### src/rtl/lot_draw_tx_pkg.sv
// Shared definitions for the lottery-core transmit driver (lot_draw_tx).
// Contents:
//   lot_tx_state_t - playback FSM states
//   lot_digit_t    - 4-bit BCD digit, bit 0 is the MSB to match the core's num[0:3]
//   LOT_BCD_MAX    - largest legal digit value
//   LOT_LFSR_SEED / LOT_LFSR_TAPS - reset value and feedback mask of the draw LFSR
//   lot_fold_bcd() - folds a 4-bit value into 0..9
package lot_pkg;

  typedef enum logic [2:0] {
    ST_IDLE,
    ST_SEND,
    ST_GAP,
    ST_FIM,
    ST_FIMJ
  } lot_tx_state_t;

  typedef logic [0:3] lot_digit_t;

  localparam lot_digit_t LOT_BCD_MAX = 4'd9;

  // x^8 + x^6 + x^5 + x^4 + 1 : feedback from bits 7, 5, 4, 3 of a left-shifting register.
  localparam logic [7:0] LOT_LFSR_SEED = 8'hA5;
  localparam logic [7:0] LOT_LFSR_TAPS = 8'hB8;

  // 10..15 map to 4..9 so every nibble gives a legal digit.
  function automatic lot_digit_t lot_fold_bcd(input logic [3:0] n);
    return (n > 4'd9) ? lot_digit_t'(n - 4'd6) : lot_digit_t'(n);
  endfunction

endpackage

### src/rtl/lot_draw_tx_if.sv
// Loader/core-side bundle of lot_draw_tx.
//   master : loader side   - drives load, load_data, start; observes the rest
//   slave  : lot_draw_tx   - consumes load/start, drives num, insere, fim,
//                            fim_jogo, busy, done, err
interface lot_draw_tx_if;
  import lot_pkg::*;

  logic       load;
  lot_digit_t load_data;
  logic       start;
  lot_digit_t num;
  logic       insere;
  logic       fim;
  logic       fim_jogo;
  logic       busy;
  logic       done;
  logic       err;

  modport master (
    output load, load_data, start,
    input  num, insere, fim, fim_jogo, busy, done, err
  );

  modport slave (
    input  load, load_data, start,
    output num, insere, fim, fim_jogo, busy, done, err
  );

endinterface

### src/rtl/lot_lfsr8.sv
// 8-bit Fibonacci LFSR used as the random draw source of lot_draw_tx.
// Ports:
//   clk   - rising-edge clock; the register advances every cycle
//   reset - synchronous, active-low; loads LOT_LFSR_SEED
//   q     - current register value
module lot_lfsr8
  import lot_pkg::*;
(
  input  logic       clk,
  input  logic       reset,
  output logic [7:0] q
);

  always_ff @(posedge clk) begin
    if (!reset) begin
      q <= LOT_LFSR_SEED;
    end else begin
      q <= {q[6:0], ^(q & LOT_LFSR_TAPS)};
    end
  end

endmodule

### src/rtl/lot_draw_tx.sv
// Transmit driver for the lottery core's number-entry inputs. Buffers a full
// draw of BCD digits and plays it out as insere / fim / fim_jogo strobes,
// each followed by GAP idle cycles.
// Ports:
//   clk   - sole clock, rising edge
//   reset - synchronous, active-low
//   bus   - lot_draw_tx_if.slave: load, load_data, start in;
//           num, insere, fim, fim_jogo, busy, done, err out (all registered)
// Optional feature: define LOT_DRAW_LFSR_EN to play a pseudo-random draw
// when start arrives with an empty buffer (instantiates lot_lfsr8).
module lot_draw_tx
  import lot_pkg::*;
#(
  parameter int PLAYERS         = 2,
  parameter int NUMS_PER_PLAYER = 5,
  parameter int GAP             = 3
) (
  input logic          clk,
  input logic          reset,
  lot_draw_tx_if.slave bus
);

  localparam int DEPTH = PLAYERS * NUMS_PER_PLAYER;
  localparam int CW    = $clog2(DEPTH + 1);
  localparam int DW    = $clog2(NUMS_PER_PLAYER + 1);

  localparam logic [CW-1:0] FULL     = CW'(DEPTH);
  localparam logic [DW-1:0] LAST_DIG = DW'(NUMS_PER_PLAYER);
  localparam logic [3:0]    GAP_LOAD = 4'(GAP - 1);

  lot_tx_state_t state;
  logic [CW-1:0] cnt;       // digits written
  logic [CW-1:0] idx;       // digits sent this game
  logic [DW-1:0] dig;       // digits sent for the current player
  logic [3:0]    gcnt;      // remaining gap cycles minus one
  logic          fim_sent;  // the running gap follows a fim strobe
  lot_digit_t    mem [DEPTH];

  lot_digit_t next_digit;
  logic       start_empty;
  logic       load_ok;
  logic       start_ok;
  logic       go_send;

`ifdef LOT_DRAW_LFSR_EN
  logic [7:0] lfsr_q;
  logic       rnd;          // current game plays from the LFSR

  lot_lfsr8 u_lfsr (
    .clk   (clk),
    .reset (reset),
    .q     (lfsr_q)
  );

  assign start_empty = (cnt == '0);
  // In IDLE the game has not begun, so the source is chosen from cnt directly.
  assign next_digit  = ((state == ST_IDLE) ? start_empty : rnd)
                       ? lot_fold_bcd(lfsr_q[3:0]) : mem[idx];
`else
  assign start_empty = 1'b0;
  assign next_digit  = mem[idx];
`endif

  assign load_ok  = (state == ST_IDLE) && bus.load &&
                    (bus.load_data <= LOT_BCD_MAX) && (cnt != FULL);
  assign start_ok = (cnt == FULL) || start_empty;

  // Every entry into SEND: from IDLE on an accepted start, or at the end of a
  // gap when either this player has digits left or another player follows.
  assign go_send = ((state == ST_IDLE) && bus.start && start_ok) ||
                   ((state == ST_GAP) && (gcnt == '0) &&
                    (fim_sent ? (idx != FULL) : (dig != LAST_DIG)));

  // NOTE: the digit store has no reset; cnt alone marks which entries are valid.
  always_ff @(posedge clk) begin
    if (load_ok) begin
      mem[cnt] <= bus.load_data;
    end
  end

  // NOTE: non-blocking assignments throughout, so later assignments in this
  // block override the defaults above them within the same edge.
  always_ff @(posedge clk) begin
    if (!reset) begin
      state        <= ST_IDLE;
      cnt          <= '0;
      idx          <= '0;
      dig          <= '0;
      gcnt         <= '0;
      fim_sent     <= 1'b0;
      bus.num      <= '0;
      bus.insere   <= 1'b0;
      bus.fim      <= 1'b0;
      bus.fim_jogo <= 1'b0;
      bus.busy     <= 1'b0;
      bus.done     <= 1'b0;
      bus.err      <= 1'b0;
`ifdef LOT_DRAW_LFSR_EN
      rnd          <= 1'b0;
`endif
    end else begin
      bus.insere   <= 1'b0;
      bus.fim      <= 1'b0;
      bus.fim_jogo <= 1'b0;
      bus.done     <= 1'b0;

      if ((state != ST_IDLE) && bus.load) begin
        bus.err <= 1'b1;
      end

      unique case (state)
        ST_IDLE: begin
          // start is judged on the pre-load cnt; a rejected load written
          // after it keeps err set.
          if (bus.start) begin
            if (start_ok) begin
              bus.busy <= 1'b1;
              bus.err  <= 1'b0;
`ifdef LOT_DRAW_LFSR_EN
              rnd      <= start_empty;
`endif
            end else begin
              bus.err <= 1'b1;
            end
          end
          if (bus.load) begin
            if (load_ok) begin
              cnt <= cnt + 1'b1;
            end else begin
              bus.err <= 1'b1;
            end
          end
        end
        ST_SEND: begin
          state    <= ST_GAP;
          gcnt     <= GAP_LOAD;
          fim_sent <= 1'b0;
        end
        ST_GAP: begin
          if (gcnt != '0) begin
            gcnt <= gcnt - 1'b1;
          end else if (fim_sent && (idx == FULL)) begin
            state        <= ST_FIMJ;
            bus.fim_jogo <= 1'b1;
            bus.done     <= 1'b1;
          end else if (!fim_sent && (dig == LAST_DIG)) begin
            state   <= ST_FIM;
            bus.fim <= 1'b1;
          end
        end
        ST_FIM: begin
          state    <= ST_GAP;
          gcnt     <= GAP_LOAD;
          fim_sent <= 1'b1;
        end
        ST_FIMJ: begin
          state    <= ST_IDLE;
          bus.busy <= 1'b0;
          cnt      <= '0;
          idx      <= '0;
        end
        default: state <= ST_IDLE;
      endcase

      if (go_send) begin
        state      <= ST_SEND;
        bus.insere <= 1'b1;
        bus.num    <= next_digit;
        idx        <= idx + 1'b1;
        dig        <= ((state == ST_IDLE) || fim_sent) ? DW'(1) : dig + 1'b1;
      end
    end
  end

endmodule

### src/flat_wrapper.sv
// flat-port wrapper written by rule: the top's interface ports become plain ports
module lot_draw_tx_flat import lot_pkg::*;
#(
  parameter int PLAYERS         = 2,
  parameter int NUMS_PER_PLAYER = 5,
  parameter int GAP             = 3
)
  (clk, reset, bus_load, bus_load_data, bus_start, bus_num, bus_insere, bus_fim, bus_fim_jogo, bus_busy, bus_done, bus_err);
  lot_draw_tx_if bus_i ();
  input logic clk;
  input logic reset;
  input wire logic [$bits(bus_i.load)-1:0] bus_load;
  input wire logic [$bits(bus_i.load_data)-1:0] bus_load_data;
  input wire logic [$bits(bus_i.start)-1:0] bus_start;
  output wire logic [$bits(bus_i.num)-1:0] bus_num;
  output wire logic [$bits(bus_i.insere)-1:0] bus_insere;
  output wire logic [$bits(bus_i.fim)-1:0] bus_fim;
  output wire logic [$bits(bus_i.fim_jogo)-1:0] bus_fim_jogo;
  output wire logic [$bits(bus_i.busy)-1:0] bus_busy;
  output wire logic [$bits(bus_i.done)-1:0] bus_done;
  output wire logic [$bits(bus_i.err)-1:0] bus_err;
  assign bus_i.load = bus_load;
  assign bus_i.load_data = bus_load_data;
  assign bus_i.start = bus_start;
  assign bus_num = bus_i.num;
  assign bus_insere = bus_i.insere;
  assign bus_fim = bus_i.fim;
  assign bus_fim_jogo = bus_i.fim_jogo;
  assign bus_busy = bus_i.busy;
  assign bus_done = bus_i.done;
  assign bus_err = bus_i.err;
  lot_draw_tx #(.PLAYERS(PLAYERS), .NUMS_PER_PLAYER(NUMS_PER_PLAYER), .GAP(GAP)) u_core (.clk(clk), .reset(reset), .bus(bus_i));
endmodule
### config.mk
export PLATFORM = ihp-sg13g2
export DESIGN_NAME = lot_draw_tx_flat
export DESIGN_NICKNAME = d
export VERILOG_FILES = /design/src/rtl/lot_draw_tx_pkg.sv /design/src/rtl/lot_draw_tx_if.sv /design/src/rtl/lot_lfsr8.sv /design/src/rtl/lot_draw_tx.sv /design/src/flat_wrapper.sv
export SDC_FILE = /design/constraint.sdc
export NUM_CORES = 1
export LEC_CHECK = 0
export ABC_AREA = 1
export BUFFER_PORTS_ARGS = -buffer_cell sg13g2_buf_2
export CORE_MARGIN = 25
export CORE_UTILIZATION = 32
export DETAILED_ROUTE_END_ITERATION = 10
export HOLD_SLACK_MARGIN = 0.05
export SLEW_MARGIN = 20
export SYNTH_ARGS = -nofsm -noshare
export SYNTH_HDL_FRONTEND = slang
export SYNTH_SLANG_ARGS = --single-unit
### constraint.sdc
create_clock -name clk -period 1.3 [get_ports clk]
set_input_delay 0 -clock clk [delete_from_list [all_inputs] [get_ports clk]]
set_output_delay 0 -clock clk [all_outputs]
set_load 0.005 [all_outputs]
### ihp-sg13g2_excerpts/config.mk
# Some lines of ihp-sg13g2/config.mk
# The design's config.mk overrides what is set with ?=.
export DONT_USE_CELLS += \
sg13g2_lgcp_1 \
sg13g2_sighold \
sg13g2_slgcp_1 \
sg13g2_dfrbp_2
export MIN_ROUTING_LAYER    ?= Metal2
export MAX_ROUTING_LAYER    ?= Metal5
### ihp-sg13g2_excerpts/tech.lef
# Some lines of ihp-sg13g2/lef/sg13g2_tech.lef
LAYER Metal2
  TYPE ROUTING ;
  DIRECTION VERTICAL ;
  PITCH 0.48 ;
  WIDTH 0.20 ;
END Metal2
LAYER Metal3
  TYPE ROUTING ;
  DIRECTION HORIZONTAL ;
  PITCH 0.42 ;
  WIDTH 0.20 ;
END Metal3
LAYER Metal4
  TYPE ROUTING ;
  DIRECTION VERTICAL ;
  PITCH 0.48 ;
  WIDTH 0.20 ;
END Metal4
LAYER Metal5
  TYPE ROUTING ;
  DIRECTION HORIZONTAL ;
  PITCH 0.42 ;
  WIDTH 0.20 ;
END Metal5
# Some lines of ihp-sg13g2/lef/sg13g2_stdcell.lef
SITE CoreSite
  CLASS CORE ;
  SIZE 0.48 BY 3.78 ;
END CoreSite
### ihp-sg13g2_excerpts/setRC.tcl
# Some lines of ihp-sg13g2/setRC.tcl
# Resistance in kohm and capacitance in pF, per um of wire. Final timing uses extracted values instead.
set_layer_rc -layer Metal2 -resistance 2.53519E-03 -capacitance 1.69121E-04
set_layer_rc -layer Metal3 -resistance 1.54329E-03 -capacitance 1.82832E-04
set_layer_rc -layer Metal4 -resistance 6.31424E-04 -capacitance 1.66454E-04
set_layer_rc -layer Metal5 -resistance 6.84051E-04 -capacitance 8.57431E-05
set_wire_rc -signal -resistance 2.07259E-03 -capacitance 1.73072E-04
set_wire_rc -clock -resistance 2.48603E-03 -capacitance 1.44812E-04
### ihp-sg13g2_excerpts/cells.lib
/* An excerpt, not the whole library; the values are those that the flow read. It holds, for a
   selection of cell families, the type with the most total area after synthesis of run 1. Some
   cells of the worst setup path after layout of run 1 are included. Delay tables are given for some
   arcs of that path, cut to the rows and columns near its slews and loads. Further tables are
   examples, with their first few index points only. Everything else is left out. */
/* ihp-sg13g2/lib/sg13g2_stdcell_typ_1p20V_25C.lib */
library (sg13g2_stdcell_typ_1p20V_25C) {
  delay_model : table_lookup;
  capacitive_load_unit (1,pf);
  leakage_power_unit : "1pW";
  time_unit : "1ns";
  voltage_unit : "1V";
  input_threshold_pct_fall : 50;
  input_threshold_pct_rise : 50;
  nom_temperature : 25;
  nom_voltage : 1.2;
  output_threshold_pct_fall : 50;
  output_threshold_pct_rise : 50;
  slew_lower_threshold_pct_fall : 20;
  slew_lower_threshold_pct_rise : 20;
  slew_upper_threshold_pct_fall : 80;
  slew_upper_threshold_pct_rise : 80;
  operating_conditions (sg13g2_stdcell_typ_1p20V_25C) {
    process : 1;
    temperature : 25;
    voltage : 1.2;
  }
  lu_table_template (TIMING_DELAY_7x7ds1) {
    variable_1 : input_net_transition;
    variable_2 : total_output_net_capacitance;
  }
  power_lut_template (passive_POWER_7x1ds1) {
    variable_1 : input_transition_time;
  }
  cell (sg13g2_a21oi_1) {
    area : 9.072;
    cell_leakage_power : 114.477;
    pin (Y) {
      direction : "output";
      function : "!((A1*A2)+B1)";
    }
    pin (A1) {
      direction : "input";
      capacitance : 0.00301392;
    }
    pin (A2) {
      direction : "input";
      capacitance : 0.00304949;
    }
    pin (B1) {
      direction : "input";
      capacitance : 0.00287829;
    }
  }
  cell (sg13g2_and2_1) {
    area : 9.072;
    pin (X) {
      direction : "output";
      function : "(A*B)";
      timing () {
        related_pin : "A";
        timing_sense : positive_unate;
        timing_type : combinational;
        cell_fall (TIMING_DELAY_7x7ds1) {
          index_1 ("0.0186, 0.0966");
          index_2 ("0.001, 0.0234, 0.039");
          values ( \
            "0.0563805, 0.112298, 0.147222", \
            "0.0899375, 0.147249, 0.182314" \
          );
        }
      }
    }
    pin (A) {
      direction : "input";
      capacitance : 0.00254256;
    }
    pin (B) {
      direction : "input";
      capacitance : 0.00253612;
    }
  }
  cell (sg13g2_dfrbpq_1) {
    area : 48.9888;
    cell_leakage_power : 510.516;
    pin (Q) {
      direction : "output";
      function : "IQ";
    }
    pin (CLK) {
      direction : "input";
      capacitance : 0.00276968;
      internal_power () {
        rise_power (passive_POWER_7x1ds1) {
          index_1 ("0.0186, 0.0966");
          values ( \
            "0.0110468, 0.0106605" \
          );
        }
      }
    }
    pin (D) {
      direction : "input";
      capacitance : 0.00141962;
    }
    pin (RESET_B) {
      direction : "input";
      capacitance : 0.00508666;
    }
    ff (IQ,IQN) {
      clear : "RESET_B'";
      clocked_on : "CLK";
      next_state : "D";
    }
  }
  cell (sg13g2_dfrbpq_2) {
    area : 50.8032;
    pin (Q) {
      direction : "output";
      function : "IQ";
      timing () {
        related_pin : "CLK";
        timing_sense : non_unate;
        timing_type : rising_edge;
        cell_fall (TIMING_DELAY_7x7ds1) {
          index_1 ("0.0186, 0.0966, 0.174");
          index_2 ("0.001, 0.0468");
          values ( \
            "0.166796, 0.229169", \
            "0.204373, 0.266674", \
            "0.229688, 0.291984" \
          );
        }
      }
    }
    pin (CLK) {
      direction : "input";
      capacitance : 0.00277906;
    }
    pin (D) {
      direction : "input";
      capacitance : 0.00142328;
    }
    pin (RESET_B) {
      direction : "input";
      capacitance : 0.00513072;
    }
    ff (IQ,IQN) {
      clear : "RESET_B'";
      clocked_on : "CLK";
      next_state : "D";
    }
  }
  cell (sg13g2_inv_1) {
    area : 5.4432;
    cell_leakage_power : 63.0032;
    pin (Y) {
      direction : "output";
      function : "!(A)";
    }
    pin (A) {
      direction : "input";
      capacitance : 0.00286745;
    }
  }
  cell (sg13g2_nand2_1) {
    area : 7.2576;
    cell_leakage_power : 81.2456;
    pin (Y) {
      direction : "output";
      function : "!(A*B)";
    }
    pin (A) {
      direction : "input";
      capacitance : 0.00288593;
    }
    pin (B) {
      direction : "input";
      capacitance : 0.00297812;
    }
  }
  cell (sg13g2_nand2_2) {
    area : 10.8864;
    pin (Y) {
      direction : "output";
      function : "!(A*B)";
      timing () {
        related_pin : "B";
        timing_sense : negative_unate;
        timing_type : combinational;
        cell_fall (TIMING_DELAY_7x7ds1) {
          index_1 ("0.0186, 0.0966, 0.174");
          index_2 ("0.001, 0.0468, 0.078");
          values ( \
            "0.0335398, 0.133185, 0.199677", \
            "0.0573555, 0.170153, 0.237361", \
            "0.0707263, 0.201703, 0.271956" \
          );
        }
      }
    }
    pin (A) {
      direction : "input";
      capacitance : 0.00559162;
    }
    pin (B) {
      direction : "input";
      capacitance : 0.00571313;
    }
  }
  cell (sg13g2_nor3_2) {
    area : 16.3296;
    pin (Y) {
      direction : "output";
      function : "!(A+B+C)";
      timing () {
        related_pin : "A";
        timing_sense : negative_unate;
        timing_type : combinational;
        cell_rise (TIMING_DELAY_7x7ds1) {
          index_1 ("0.0966, 0.174, 0.3294");
          index_2 ("0.001, 0.0468");
          values ( \
            "0.0948904, 0.301871", \
            "0.109775, 0.323608", \
            "0.128533, 0.362803" \
          );
        }
      }
    }
    pin (A) {
      direction : "input";
      capacitance : 0.00575969;
    }
    pin (B) {
      direction : "input";
      capacitance : 0.0057518;
    }
    pin (C) {
      direction : "input";
      capacitance : 0.00557185;
    }
  }
  cell (sg13g2_o21ai_1) {
    area : 9.072;
    cell_leakage_power : 126.64;
    pin (Y) {
      direction : "output";
      function : "!((A1+A2)*B1)";
      timing () {
        related_pin : "A2";
        timing_sense : negative_unate;
        timing_type : combinational;
        cell_rise (TIMING_DELAY_7x7ds1) {
          index_1 ("0.0966, 0.174");
          index_2 ("0.001, 0.0234");
          values ( \
            "0.0878974, 0.251992", \
            "0.108542, 0.286795" \
          );
        }
      }
    }
    pin (A1) {
      direction : "input";
      capacitance : 0.00337155;
    }
    pin (A2) {
      direction : "input";
      capacitance : 0.0033406;
    }
    pin (B1) {
      direction : "input";
      capacitance : 0.00320963;
    }
  }
}
---- Word-level counts from Yosys, hierarchy flattened ----
Memory sizes are Yosys's and may differ from the RTL's. A register that Yosys moved wholly into a read port is not among the register bits.
Index checks and enable logic that the tools add are counted.
storage, ports and cells
  register bits ........................... 24
  memory bits (writable) .................. 40
  input bits .............................. 8
  memories ................................ 1
memory list
  name        depth  bits a word  rd ports  clocked after Yosys merged registers in  write ports  RTL line           text
  u_core.mem  10     4            1         1                                        1            lot_draw_tx.sv:37  lot_digit_t mem [DEPTH];
operators by class
  add/sub/neg operators ................... 4
  order comparisons ....................... 1
  equal/unequal tests ..................... 20
  mux-type cells .......................... 29
  bitwise gates (word level) .............. 3
  reductions and logical operators ........ 31
operators with widths
  cell                   count
  $mux W4                5
  $pmux W4 S2            2
  $mux W1                15
  $mux W3                4
  $reduce_and A3 Y1      4
  $logic_and A1 B1 Y1    10
  $pmux W3 S3            1
  $add A4 B1 Y4 const B  2
  $eq A4 B4 Y1 const B   2
  $ne A2 B2 Y1 const B   4
  $ne A4 B4 Y1 const B   2
  $reduce_bool A2 Y1     4
  $eq A3 B2 Y1 const B   2
  $eq A3 B3 Y1 const B   2
  $ne A2 B1 Y1 const B   3
  $ne A3 B3 Y1 const B   2
  $le A4 B4 Y1 const B   1
  $logic_not A4 Y1       1
  $ne A4 B3 Y1 const B   1
  $pmux W1 S2            2
  $reduce_bool A4 Y1     1
  $reduce_or A2 Y1       2
  $reduce_or A4 Y1       1
  $sub A4 B1 Y4 const B  1
  10 further kinds       14

---- Longest topological paths before layout ----
Gate-level depths: netlist of run 1.
  depth in word-level cells ............... 7
  depth in mapped cells ................... 10
  depth with buffers taken out ............ 9

---- Worst setup path after synthesis of run 1 ----
Ideal clock, no wire load.
  path type ............................... register -> register
  start ................................... register u_core.state[2]
  end ..................................... memory u_core.mem[1][0] in the netlist's numbering
  library setup time ...................... 0.128 ns
  arrival time ............................ 0.946 ns
  required time ........................... 1.172 ns
  setup slack ............................. 0.227 ns
  cell stages (with the launch flop) ...... 9
  period minus slack after synthesis ...... 1.073 ns
  cell sequence ........................... dfrbpq_1 -> inv_8 -> nand3_1 -> nor2b_2 -> nand2_2 -> nor2b_2 -> nand3_1 -> buf_4 -> o21ai_1
between the ends
  longest elaborated chain between the ends .. 6
ends and longest elaborated chain
  item                              RTL line            text
  from (decl)                       lot_draw_tx.sv:31   lot_tx_state_t state;
  from (signal assigned)            lot_draw_tx.sv:85   state <= ST_IDLE;
  from (signal assigned)            lot_draw_tx.sv:135  state <= ST_GAP;
  from (signal assigned)            lot_draw_tx.sv:143  state <= ST_FIMJ;
  $logic_not A3 Y1                  lot_draw_tx.sv:64   assign load_ok = (state == ST_IDLE) && bus.load &&
  $logic_and A1 B1 Y1 (2 in a row)  lot_draw_tx.sv:64
  $logic_and A1 B1 Y1               lot_draw_tx.sv:65   (bus.load_data <= LOT_BCD_MAX) && (cnt != FULL);
  $mux W1                           lot_draw_tx.sv:76   if (load_ok) begin
  $mux W1 (implied by the code)     lot_draw_tx.sv:77   mem[cnt] <= bus.load_data;
  to (decl)                         lot_draw_tx.sv:37
No other way between the ends.

---- Worst setup path in the final report of run 1 ----
  start ................................... register u_core.cnt[3]
  end ..................................... memory u_core.mem[4][2] in the netlist's numbering
between the ends
  longest elaborated chain between the ends .. 4
ends and longest elaborated chain
  item                           RTL line            text
  from (decl)                    lot_draw_tx.sv:32   logic [CW-1:0] cnt;
  from (signal assigned)         lot_draw_tx.sv:128  cnt <= cnt + 1'b1;
  $ne A4 B4 Y1                   lot_draw_tx.sv:65
  $logic_and A1 B1 Y1            lot_draw_tx.sv:65
  $mux W1                        lot_draw_tx.sv:76
  $mux W1 (implied by the code)  lot_draw_tx.sv:77
Several ways; a longest one is shown, not always the timed one.

---- Cells and area after synthesis of run 1, for the excerpt's cell types ----
cells by type
  cell                           count  total area (µm²)
  dfrbpq_1                       68     3331.2
  nand2_1                        92     667.7
  o21ai_1                        47     426.4
  a21oi_1                        31     281.2
  inv_1                          28     152.4
  nand2_2                        8      87.1
  nor3_2                         2      32.7
  and2_1                         1      9.1
  types not in the excerpt (21)  118    1114.0
  all cells                      395    6101.8

---- Slew, load and delay along the final worst setup path of run 1 ----
With extracted wires. A load is pins plus wire; the timer also models wire resistance, so a delay can differ from the table's value at that load.
launch
  path type ............................... register -> register
  clock arrival at the launching flip-flop .. 0.3408 ns
arcs
  cell      timing arc  transitions   input wire delay (ns)  slew at the input (ns)  output load (pF)  arc delay (ns)  arrival at the output (ns)
  dfrbpq_2  CLK to Q    rise to fall  0.0000                 0.0328                  0.0237            0.2044          0.5452
  inv_2     A to Y      fall to rise  0.0002                 0.0488                  0.0124            0.0430          0.5884
  nor2_1    B to Y      rise to fall  0.0001                 0.0364                  0.0142            0.0606          0.6490
  and2_1    A to X      fall to fall  0.0001                 0.0585                  0.0058            0.0857          0.7348
  nor2_1    B to Y      fall to rise  0.0000                 0.0288                  0.0066            0.0719          0.8067
  nand2_2   B to Y      rise to fall  0.0000                 0.0737                  0.0334            0.1271          0.9339
  nor3_2    A to Y      fall to rise  0.0004                 0.1134                  0.0216            0.1920          1.1262
  nand2_2   B to Y      rise to fall  0.0002                 0.1683                  0.0328            0.1594          1.2858
  o21ai_1   A2 to Y     fall to rise  0.0005                 0.1235                  0.0046            0.1225          1.4089
at the end point
  arrival time ............................ 1.4089 ns
  required time ........................... 1.5044 ns
  setup slack ............................. 0.0954 ns

==> key figures, run 1 <==
Outcome
  – Status: complete, but fails checks
  – Failing checks: max-fanout violations

Drt
  – Iter 0 DRT Violations: about 200
  – DRT Pass-1 Iters: 4
  – DRC violations left: 0
  – Total number of vias: 2903
  – Via density: 5.31
  – Detail Route Antenna Nets: 0
  – Routed len/inst: between 20 and 25 µm
  – Post-Route WL: 11.3 mm

Clock tree
  – CTS buffer count: 17
  – H-tree lvl count: 4
  – Sink Count: 68
  – Reg clk slew, reported paths: about 0.030 ns
  – Max Root-Sink Buffers: 2
  – Root buf cell: buf_4
  – CTS tree: done
  – Skew-Pair Late Insertion Delay: around 0.35 ns

Placement
  – PortBufs: 17
  – Post-DP HPWL: just under 9 mm
  – DP Area: slightly below 7000 µm²
  – Global placement routability congestion: ~0.47
  – Place WS: 0.0533 ns
  – DP Cell Count: ~500

Cells and area
  – Nets: 545
  – N_diodes: 0
  – Final Util: 40.5%
  – Design Area, Final: between 7000 and 8000 µm²
  – Cell Count, Final, Fillers Out: roughly 550
  – Syn-to-layout area delta: 24.1%
  – Layout cell share with drive strength beyond 1: a little over an eighth

Yosys
  – Synth Cell Area: just over 6000 µm²
  – Syn Area/Cell: roughly 15 µm²
  – Yosys reg bits: just under 70
  – Mapped Cells: ~400
  – Synthesis Warnings: 1
  – Sequential share of the synthesized area: between 50% and 60%
  – Synth cell types: 29

Power and ir drop
  – PwrDens: around 660 nW/µm²
  – Total power: roughly 5.0 mW
  – Leak: approximately 720 nW
  – VDD IR-drop max: approximately 13 mV

STA
  – Setup slack after layout: approximately 0.095 ns
  – RSZ-0062 raised after global routing: no
  – Final period util: between 90% and 100%
  – Max-slew violations: 0
  – Setup_tns: 0 ns
  – Rel. slew slack: between 90% and 100%
  – F_max: approximately 830 MHz
  – Final hold viol count: 0
  – # setup viols final: 0
  – Max-fanout violation count: 1
  – Worst Tran Pin Value: between 0.2 and 0.25 ns
  – Clock skew: a little under 0.009 ns
  – Post-route minimum period: about 1.2 ns
  – Final Hold Slack: slightly above 0.2 ns

Worst setup path
  – Number of buffers and inverters on the critical path: 1
  – Worst Setup End Kind: register
  – Crit path DAT: about 1.4 ns
  – Critical path's top delay family: simple AND/OR/NAND/NOR gates
  – Slowest CP cell: dfrbpq_2
  – CP required: around 1.5 ns
  – Slowest cell delay on critical path: approximately 0.20 ns
  – Worst Setup Start Kind: register
  – CP cell instances: inv_2 -> nor2_1 -> and2_1 -> nor2_1 -> nand2_2 -> nor3_2 -> nand2_2 -> o21ai_1
  – Critical-path maximum fanout: 8
  – CP Class: register to register

GRT
  – Initial antenna violation count: 0
  – Global-route wire length before repair: 18.6 mm
  – Number of global-route vias before repair: 2994
  – Largest net degree at the start of global routing: 17
  – GRT Total Usage: under 10%
  – Global route total overflow: 0

Die
  – I/O pin cnt: 18
  – Die width: 188 µm
  – Tap cell count: 0
  – Core ar.: between 15000 and 20000 µm²
  – DIE AREA: around 35000 µm²
  – Initial core utilization: around a third
  – Die Y: 188 µm
  – Row count: 36

Flow run
  – Max_cap viols: 0

Worst hold path
  – Hold/Removal Path Class: primary input to register
flip-flops by register name (all words and copies together), names as in the netlist:
register	count
u_core.bus.busy	1
u_core.gcnt	4
u_core.bus.fim_jogo	1
u_core.bus.num	4
u_core.bus.fim	1
u_core.mem	40
u_core.state	3
u_core.bus.insere	1
u_core.dig	3
u_core.fim_sent	1
u_core.bus.err	1
u_core.cnt	4
u_core.idx	4
final cells by class:
type | instances | area, µm²
clock inverter | 12 | 65.3
inverter | 40 | 254
fill | 1189 | 11100
sequential | 68 | 3340
clock buffer | 17 | 392
timing repair buffer | 65 | 615
tie | 68 | 494
multi-input combinational | 277 | 2420
worst reg2reg max path, delay by kind of cell (launching register included):
kind	cells	stage delay, ns
AOI/OAI and AO/OA	1	0.12
buffers and inverters	1	0.04
DFF	1	0.20
and+or+nand+nor	6	0.70
routing by layer:
layer / track usage [%] / wire [µm]
Metal4: 0 / 180
Metal5: 0 / 0
Metal2: 11.1 / 6170
Metal3: 7.48 / 4920
cells in the mapped netlist:
master	count	area [µm²]
a21oi_2	1	14.5
nand3_1	33	299
nand3b_1	1	12.7
tiehi	1	7.26
nor3_1	6	54.4
nand2_2	8	87.1
nor3_2	2	32.7
nor2b_2	3	38.1
a21oi_1	31	281
inv_4	1	10.9
xor2_1	2	29.0
inv_2	10	72.6
a221oi_1	1	14.5
and2_1	1	9.07
nor2b_1	2	18.1
nand2b_1	22	200
buf_2	1	9.07
buf_4	4	58.1
nor4_1	1	10.9
inv_1	28	152
o21ai_1	47	426
nand4_1	2	21.8
nand2_1	92	668
buf_1	4	29.0
xnor2_1	3	43.5
nor2_1	15	109
nor2_2	4	43.5
dfrbpq_1	68	3330
inv_8	1	18.1
kinds of logic after synthesis:
kind of cell,synth area share (%)
and+or+nand+nor,26.3
AOI/OAI and AO/OA,12.1
DFF,54.6
buffers and inverters,5.74
xor gates and xnor gates,1.19
other,0.119
final timing paths:
kind / slack, ns / startpoint / to / cells past startpoint
max: 0.1 / u_core.cnt[3] / u_core.mem[4][2] / 8
min: 0.21 / bus_load_data[0] / u_core.mem[3][0] / 4
max reg2reg: 0.1 / u_core.cnt[3] / u_core.mem[4][2] / 8
min reg2reg: 0.28 / u_core.gcnt[3] / u_core.gcnt[3] / 2
cells in the final DEF, fill, tap and decap left out:
cell type       n
nand2_1        92
tiehi          68
dfrbpq_1       65
o21ai_1        47
inv_1          40
buf_1          34
nand3_1        33
a21oi_1        31
nand2b_1       22
buf_2          19
buf_8          17
nor2_1         15
inv_2          10
nand2_2         8
dlygate4sd3_1   7
nor3_1          6
buf_4           5
nor2_2          4
nor2b_2         4
xnor2_1         3
dfrbpq_2        3
nor3_2          2
nand4_1         2
xor2_1          2
nor2b_1         1
inv_8           1
a21oi_2         1
and2_1          1
inv_4           1
nor4_1          1
nand3b_1        1
a221oi_1        1
timing repair:
| action | CTS | global route |
|---|---|---|
| hold buffers | 7 | 0 |
| hold endpoints to repair | 33 | 0 |
| gates resized for setup | 0 | 11 |
| setup buffers | 0 | 11 |
| setup endpoints to repair | 0 | 46 |
report_power, final:
| group | total, mW | switching [mW] | internal, mW |
|---|---|---|---|
| combinational | 0.289 | 0.169 | 0.120 |
| sequential | 3.10 | 0.0565 | 3.04 |
| clock | 1.57 | 0.614 | 0.956 |
Power figures use the tool's default switching activity.
==> inputs of run 2 (changes only) <==
--- a/config.mk
+++ b/config.mk
@@ -7,5 +7,5 @@
 export LEC_CHECK = 0
 export ABC_AREA = 1
-export BUFFER_PORTS_ARGS = -buffer_cell sg13g2_buf_2
+export BUFFER_PORTS_ARGS = -buffer_cell sg13g2_buf_4
 export CORE_MARGIN = 25
 export CORE_UTILIZATION = 32
==> constraint.sdc (replaced) <==
create_clock -name clk -period 1.3 [get_ports clk]
set_input_delay 0.195 -clock clk [delete_from_list [all_inputs] [get_ports clk]]
set_output_delay 0.195 -clock clk [all_outputs]
set_load 0.005 [all_outputs]
==> run 2 against run 1 <==
Against the previous run:
- the flow still finishes with violations (max-fanout violations)
- combinational power grew 3%
- final cell count fell by 1.1%
- via count fell by 1.1%
- largest power group unchanged
- global-route usage decreased by 0.22 points
- highest routed layer unchanged
- total power decreased by 0.31%
==> key figures, run 2 (synthesized netlist as in run 1, its figures left out) <==
Drt
  – Routed len/inst: 20.4 µm (was 20.6 µm)
  – Via density: 5.31 (about the same)
  – DRC violations left: 0 (unchanged)
  – Detail Route Antenna Nets: 0 (unchanged)
  – DRT Pass-1 Iters: 4 (unchanged)
  – Total number of vias: 2871 (was 2903)
  – Iter 0 DRT Violations: 133 (was 195)
  – Post-Route WL: 11.0 mm (was 11.3 mm)

Cells and area
  – Most common cell after layout, fill and taps aside: nand2_1 (unchanged)
  – Max reg flops: 40 (unchanged)
  – Final Util: 40.7% (was 40.5%)
  – N_diodes: 0 (unchanged)
  – Biggest register: u_core.mem (unchanged)
  – Sequential cell area: 3330 µm² (was 3340 µm²)
  – Cell Count, Final, Fillers Out: 541 (was 547)
  – Layout cell share with drive strength beyond 1: 13.5% (was 13.7%)
  – Syn-to-layout area delta: 24.5% (was 24.1%)
  – Multi-input combinational cell area: 2420 µm² (unchanged)
  – FILL cells: 1192 (was 1189)
  – Most frequent cells in the layout: 92 x nand2_1, 68 x dfrbpq_1, 68 x tiehi (was 92 x nand2_1, 68 x tiehi, 65 x dfrbpq_1)
  – Nets: 539 (was 545)

Worst setup path
  – Critical-path maximum fanout: 8 (unchanged)
  – Critical path's top delay family: simple AND/OR/NAND/NOR gates (unchanged)
  – CP Class: primary input to register (was register to register)
  – Number of buffers and inverters on the critical path: 3 (was 1)
  – Slowest CP cell: dlygate4sd3_1 (was dfrbpq_2)
  – CP required: 1.49 ns (was 1.50 ns)
  – Worst Setup Start Kind: primary input (was register)
  – Worst path most repeated cell: nand2_2
  – Worst Setup End Kind: register (unchanged)
  – Crit path DAT: 1.43 ns (was 1.41 ns)
  – CP cell instances: dlygate4sd3_1 -> buf_4 -> inv_2 -> a21oi_1 -> nor2_1 -> nand2_2 -> nor3_2 -> nand2_2 -> o21ai_1 (was inv_2 -> nor2_1 -> and2_1 -> nor2_1 -> nand2_2 -> nor3_2 -> nand2_2 -> o21ai_1)
  – Slowest cell delay on critical path: 0.37 ns (was 0.20 ns)

STA
  – Worst Tran Pin Value: 0.232 ns (was 0.201 ns)
  – Final Hold Slack: 0.196 ns (was 0.208 ns)
  – Rel. slew slack: 90.7% (was 92.0%)
  – Max-fanout violation count: 1 (unchanged)
  – Max-slew violations: 0 (unchanged)
  – Final hold viol count: 0 (unchanged)
  – Post-route minimum period: 1.24 ns (was 1.20 ns)
  – Clock skew: 0.00255 ns (was 0.00885 ns)
  – Final period util: 95.5% (was 92.7%)
  – F_max: 805 MHz (was 830 MHz)
  – # setup viols final: 0 (unchanged)

Placement
  – Global placement routability congestion: 0.471 (was 0.466)
  – PortBufs: 17 (unchanged)
  – DP Cell Count: 499 (was 501)
  – Post-DP HPWL: 8.41 mm (was 8.65 mm)

Clock tree
  – Sink Count: 68 (unchanged)
  – Skew-Pair Late Insertion Delay: 0.33 ns (was 0.35 ns)
  – CTS tree: done (unchanged)
  – CTS buffer count: 17 (unchanged)
  – Root buf cell: buf_4 (unchanged)
  – Max Root-Sink Buffers: 2 (unchanged)
  – Reg clk slew, reported paths: 0.03 ns (about the same)
  – H-tree lvl count: 4 (unchanged)

GRT
  – GRT Total Usage: 4.33% (was 4.55%)
  – Global route total overflow: 0 (unchanged)
  – Number of global-route vias before repair: 2898 (was 2994)
  – Initial antenna violation count: 0 (unchanged)
  – Largest net degree at the start of global routing: 17 (unchanged)
  – Global-route wire length before repair: 17.8 mm (was 18.6 mm)

Outcome
  – Status: complete, but fails checks (unchanged)
  – Failing checks: max-fanout violations (unchanged)

Die
  – Row count: 36 (unchanged)
  – Die Y: 188 µm (unchanged)
  – Tap cell count: 0 (unchanged)
  – DIE AREA: 35400 µm² (unchanged)
  – Initial core utilization: 32.7% (unchanged)
  – Die width: 188 µm (unchanged)
  – Core ar.: 18700 µm² (unchanged)
  – I/O pin cnt: 18 (unchanged)

Power and ir drop
  – PwrDens: 651 nW/µm² (was 655 nW/µm²)
  – VDD IR-drop max: 15.1 mV (was 13.1 mV)
  – Leak: 720 nW (was 724 nW)

Worst hold path
  – Hold/Removal Path Class: primary input to register (unchanged)

Flow run
  – Max_cap viols: 0 (unchanged)
==> run 2: path summary, 6_finish.rpt <==
path         slack (ns)        startpoint          endpoint  depth (start not counted)
min                0.20         bus_start    u_core.bus.err                          4
min reg2reg        0.28    u_core.gcnt[3]    u_core.gcnt[3]                          2
max                0.06  bus_load_data[2]  u_core.mem[4][1]                          9
max reg2reg        0.11   u_core.state[1]  u_core.mem[4][1]                          7
==> run 2: final cells by class <==
class | count | area share [%]
clock buffers | 17 | 5.16
clock inverters | 12 | 0.860
multi-input cells | 277 | 31.8
tie cells | 68 | 6.50
flip-flops and latches | 68 | 43.9
inverters | 40 | 3.34
repair buffers | 59 | 8.46
==> run 2: metal layers <==
layer,vias up,routed length [µm],global-route usage (%)
Metal1,1563,-,-
Metal2,1272,5690,10.2
Metal4,0,337,0
Metal5,-,0,0
Metal3,36,5000,7.37
==> run 2: worst min-delay path, delay by kind of cell <==
family          cells  cell delay (ns)
compound gates      2             0.15
buf+inv             1             0.06
simple gates        1             0.09
==> run 2: report_power, final <==
group / total, mW / switching (mW) / internal [mW]
Clock: 1.55 / 0.592 / 0.953
Combinational: 0.297 / 0.171 / 0.127
Sequential: 3.10 / 0.0577 / 3.04
==> run 2: stage by stage <==
step	TNS [ns]	setup slack, ns	area [µm²]	total power [mW]
after floorplan	0	0.227	6590	3.30
after global placement	0	0.103	6960	3.40
after detailed placement	0	0.0821	6960	3.41
after CTS	0	0.0422	7510	4.98
after global routing	-0.00555	-0.00283	7600	5.14
final	0	0.0585	7600	4.95
==> run 2: what timing repair did <==
item / CTS / global route
endpoints found under the setup margin: 0 / 33
resized for setup: 0 / 4
hold endpoints to repair: 10 / 0
setup buffers: 0 / 8
hold buffers: 6 / 0
==> inputs of run 3 (changes only) <==
- ABC_AREA: 1 -> default
==> run 3 against run 2 <==
Against the previous run:
- the flow still finishes with violations (max-fanout violations)
- clock-buffer cell count unchanged
- flip-flop and latch count unchanged
- critical endpoint is now u_core.mem[5][3]
- combinational power about the same
- largest power group unchanged
- synthesized area decreased by 2.9%
- design area decreased by 1.8%
- first-iteration DRC count decreased by 48%
- clock power about the same
==> key figures, run 3 <==
GRT
  – Metal2 global-route usage: 10.3% (was 10.2%)
  – Largest net degree at the start of global routing: 17 (unchanged)
  – GRT Total Usage: 4.09% (was 4.33%)
  – Global-route wire length before repair: 15.5 mm (was 17.8 mm)
  – GRT Max-Usage Layer: Metal2 (unchanged)
  – GR Layer Usage Metal3: 6.46% (was 7.37%)
  – Metal4 Use GR: 0% (unchanged)
  – Initial antenna violation count: 0 (unchanged)
  – Number of global-route vias before repair: 2439 (was 2898)
  – Global route total overflow: 0 (unchanged)

Worst setup path
  – Worst reg2reg path depth: 6 (was 7)
  – Critical-path maximum fanout: 5 (was 8)
  – WP depth: 8 (was 9)
  – Worst Setup End Kind: register (unchanged)
  – Number of buffers and inverters on the critical path: 3 (unchanged)
  – Worst path most repeated cell: buf_4 (was nand2_2)
  – CP required: 1.52 ns (was 1.49 ns)
  – Critical path's top delay family: buffers and inverters (was simple AND/OR/NAND/NOR gates)
  – Worst Setup Start Kind: primary input (unchanged)
  – CP Class: primary input to register (unchanged)
  – Crit path DAT: 1.47 ns (was 1.43 ns)
  – Slowest CP cell: dlygate4sd3_1 (unchanged)
  – CP cell instances: dlygate4sd3_1 -> buf_4 -> o21ai_1 -> and3_1 -> nand3b_1 -> nor2_1 -> buf_4 -> mux2_2 (was dlygate4sd3_1 -> buf_4 -> inv_2 -> a21oi_1 -> nor2_1 -> nand2_2 -> nor3_2 -> nand2_2 -> o21ai_1)
  – Slowest cell delay on critical path: 0.36 ns (was 0.37 ns)

Die
  – I/O pin cnt: 18 (unchanged)
  – Die Y: 186 µm (was 188 µm)
  – Row count: 35 (was 36)
  – Core ar.: 17900 µm² (was 18700 µm²)
  – DIE AREA: 34600 µm² (was 35400 µm²)
  – Tap cell count: 0 (unchanged)
  – Die width: 186 µm (was 188 µm)
  – Initial core utilization: 33.1% (was 32.7%)

Drt
  – Via density: 5.52 (was 5.31)
  – DRT Pass-1 Iters: 4 (unchanged)
  – DRC violations left: 0 (unchanged)
  – Detail Route Antenna Nets: 0 (unchanged)
  – Iter 0 DRT Violations: 69 (was 133)
  – Routed len/inst: 23.1 µm (was 20.4 µm)
  – Post-Route WL: 9.53 mm (was 11.0 mm)
  – Total number of vias: 2280 (was 2871)

Power and ir drop
  – VDD IR-drop max: 6.42 mV (was 15.1 mV)
  – Leak: 691 nW (was 720 nW)
  – PwrDens: 657 nW/µm² (was 651 nW/µm²)

Yosys
  – Top FF cell, synth: dfrbpq_1 (unchanged)
  – Top-count cell post-synth: dfrbpq_1 (was nand2_1)
  – Synth cell types: 34 (was 29)
  – Top cell type's share of synthesized area: 56.2% (was 54.6%)
  – Post-synth top area cell: dfrbpq_1 (unchanged)
  – Sequential share of the synthesized area: 56.2% (was 54.6%)
  – Synth top cells by count: 68 x dfrbpq_1, 29 x mux2_1, 18 x a21oi_1, 18 x nand2_1, 18 x nor2_1 (was 92 x nand2_1, 68 x dfrbpq_1, 47 x o21ai_1)
  – Synthesis Warnings: 1 (unchanged)
  – Synth top area cells: dfrbpq_1 56%, mux2_1 8.9%, mux4_1 7.7% (was dfrbpq_1 55%, nand2_1 11%, o21ai_1 7.0%)
  – Syn Area/Cell: 22.0 µm² (was 15.4 µm²)
  – Synth Cell Area: 5930 µm² (was 6100 µm²)
  – Mapped Cells: 269 (was 395)
  – Yosys reg bits: 68 (unchanged)

Placement
  – Global placement routability congestion: 0.493 (was 0.471)
  – Post-DP HPWL: 7.09 mm (was 8.41 mm)
  – DP Cell Count: 378 (was 499)
  – PortBufs: 17 (unchanged)

Outcome
  – Status: complete, but fails checks (unchanged)
  – Failing checks: max-fanout violations (unchanged)

Cells and area
  – Most frequent cells in the layout: 68 x tiehi, 66 x dfrbpq_1, 29 x mux2_1, 29 x buf_1 (was 92 x nand2_1, 68 x dfrbpq_1, 68 x tiehi)
  – FILL cells: 1090 (was 1192)
  – Max reg flops: 40 (unchanged)
  – Most common cell after layout, fill and taps aside: tiehi (was nand2_1)
  – Sequential cell area: 3330 µm² (about the same)
  – Cell Count, Final, Fillers Out: 413 (was 541)
  – Syn-to-layout area delta: 25.8% (was 24.5%)
  – Layout cell share with drive strength beyond 1: 17.2% (was 13.5%)
  – N_diodes: 0 (unchanged)
  – Biggest register: u_core.mem (unchanged)
  – Nets: 411 (was 539)
  – Multi-input combinational cell area: 2430 µm² (was 2420 µm²)

STA
  – Worst Tran Pin Value: 0.270 ns (was 0.232 ns)
  – Rel. slew slack: 89.2% (was 90.7%)
  – Clock skew: 0.00336 ns (was 0.00255 ns)
  – F_max: 797 MHz (was 805 MHz)
  – Max-slew violations: 0 (unchanged)
  – Final Hold Slack: 0.0657 ns (was 0.196 ns)
  – RSZ-0062 raised after global routing: yes
  – Final period util: 96.5% (was 95.5%)
  – Max-fanout violation count: 1 (unchanged)
  – # setup viols final: 0 (unchanged)
  – Post-route minimum period: 1.25 ns (was 1.24 ns)
  – Final hold viol count: 0 (unchanged)

Clock tree
  – Reg clk slew, reported paths: 0.03 ns (about the same)
  – Skew-Pair Late Insertion Delay: 0.34 ns (was 0.33 ns)
  – CTS tree: done (unchanged)
  – H-tree lvl count: 4 (unchanged)
  – Max Root-Sink Buffers: 2 (unchanged)
  – Root buf cell: buf_4 (unchanged)
  – Sink Count: 68 (unchanged)
  – CTS buffer count: 17 (unchanged)

Worst hold path
  – Worst Hold Depth: 3 (was 4)
  – Hold/Removal Path Class: primary input to register (unchanged)

Flow run
  – Max_cap viols: 0 (unchanged)
run 3: cell count changes after synthesis, sizes merged, moves of 4 or more:
cell | before | now
nand2b | 22 | 4
and3 | 0 | 5
buf | 9 | 14
nand3 | 33 | 10
a21oi | 32 | 18
nor3 | 8 | 12
o21ai | 47 | 15
mux4 | 0 | 12
nand2 | 100 | 19
mux2 | 0 | 41
inv | 40 | 7
run 3: cell families after synthesis:
| kind of cell | after synthesis | synth area share (%) |
|---|---|---|
| buf+inv | 21 | 2.82 |
| xor+xnor | 3 | 0.735 |
| compound gates | 35 | 5.51 |
| simple gates | 88 | 14.0 |
| flops | 68 | 56.2 |
| other cells | 1 | 0.122 |
| mux | 53 | 20.6 |
run 3: where the power goes:
part	switching (mW)	total (mW)	internal, mW
Combinational	0.114	0.296	0.182
Sequential	0.0428	3.05	3.00
Clock	0.604	1.56	0.955
run 3: tightest hold or removal path: stages:
cell and delay [ns]:
buf_4 0.07, inv_1 0.03, a221oi_1 0.07
run 3: metrics by stage:
step	worst slack (ns)	total power, mW	TNS [ns]	utilization [%]	cell area (µm²)
after floorplan	0.0464	3.28	0	-	6410
after global placement	-0.0149	3.35	-0.0441	38.4	6870
after detailed placement	-0.00179	3.36	-0.00220	38.4	6870
after CTS	0.0202	4.93	0	41.2	7380
after global routing	-0.00941	5.08	-0.0348	41.7	7460
final	0.0451	4.90	0	41.7	7460
run 3: final timing paths:
path | endpoint | startpoint | slack (ns)
max | u_core.mem[5][3] | bus_load_data[3] | 0.05
min | u_core.bus.err | bus_load | 0.07
max reg2reg | u_core.mem[5][3] | u_core.state[0] | 0.06
min reg2reg | u_core.gcnt[3] | u_core.gcnt[3] | 0.28
run 3: area by class of cell:
class	count	area share, %
inverters	7	0.511
clock buffers	17	5.25
flip-flops and latches	68	44.7
repair buffers	62	9.39
clock inverters	12	0.876
multi-input cells	179	32.6
tie cells	68	6.62
run 3: timing repair:
item,CTS,global route
setup buffers,0,2
resized for setup,0,8
hold endpoints to repair,9,1
setup endpoints to repair,0,39
hold buffers,3,1
run 3: routing by layer:
metal | routed length (µm) | part of all wire (%) | up-vias
Metal5 | 0 | 0 | -
Metal3 | 4300 | 45 | 24
Metal4 | 68 | 0.71 | 0
Metal1 | - | - | 1242
Metal2 | 5160 | 54 | 1014
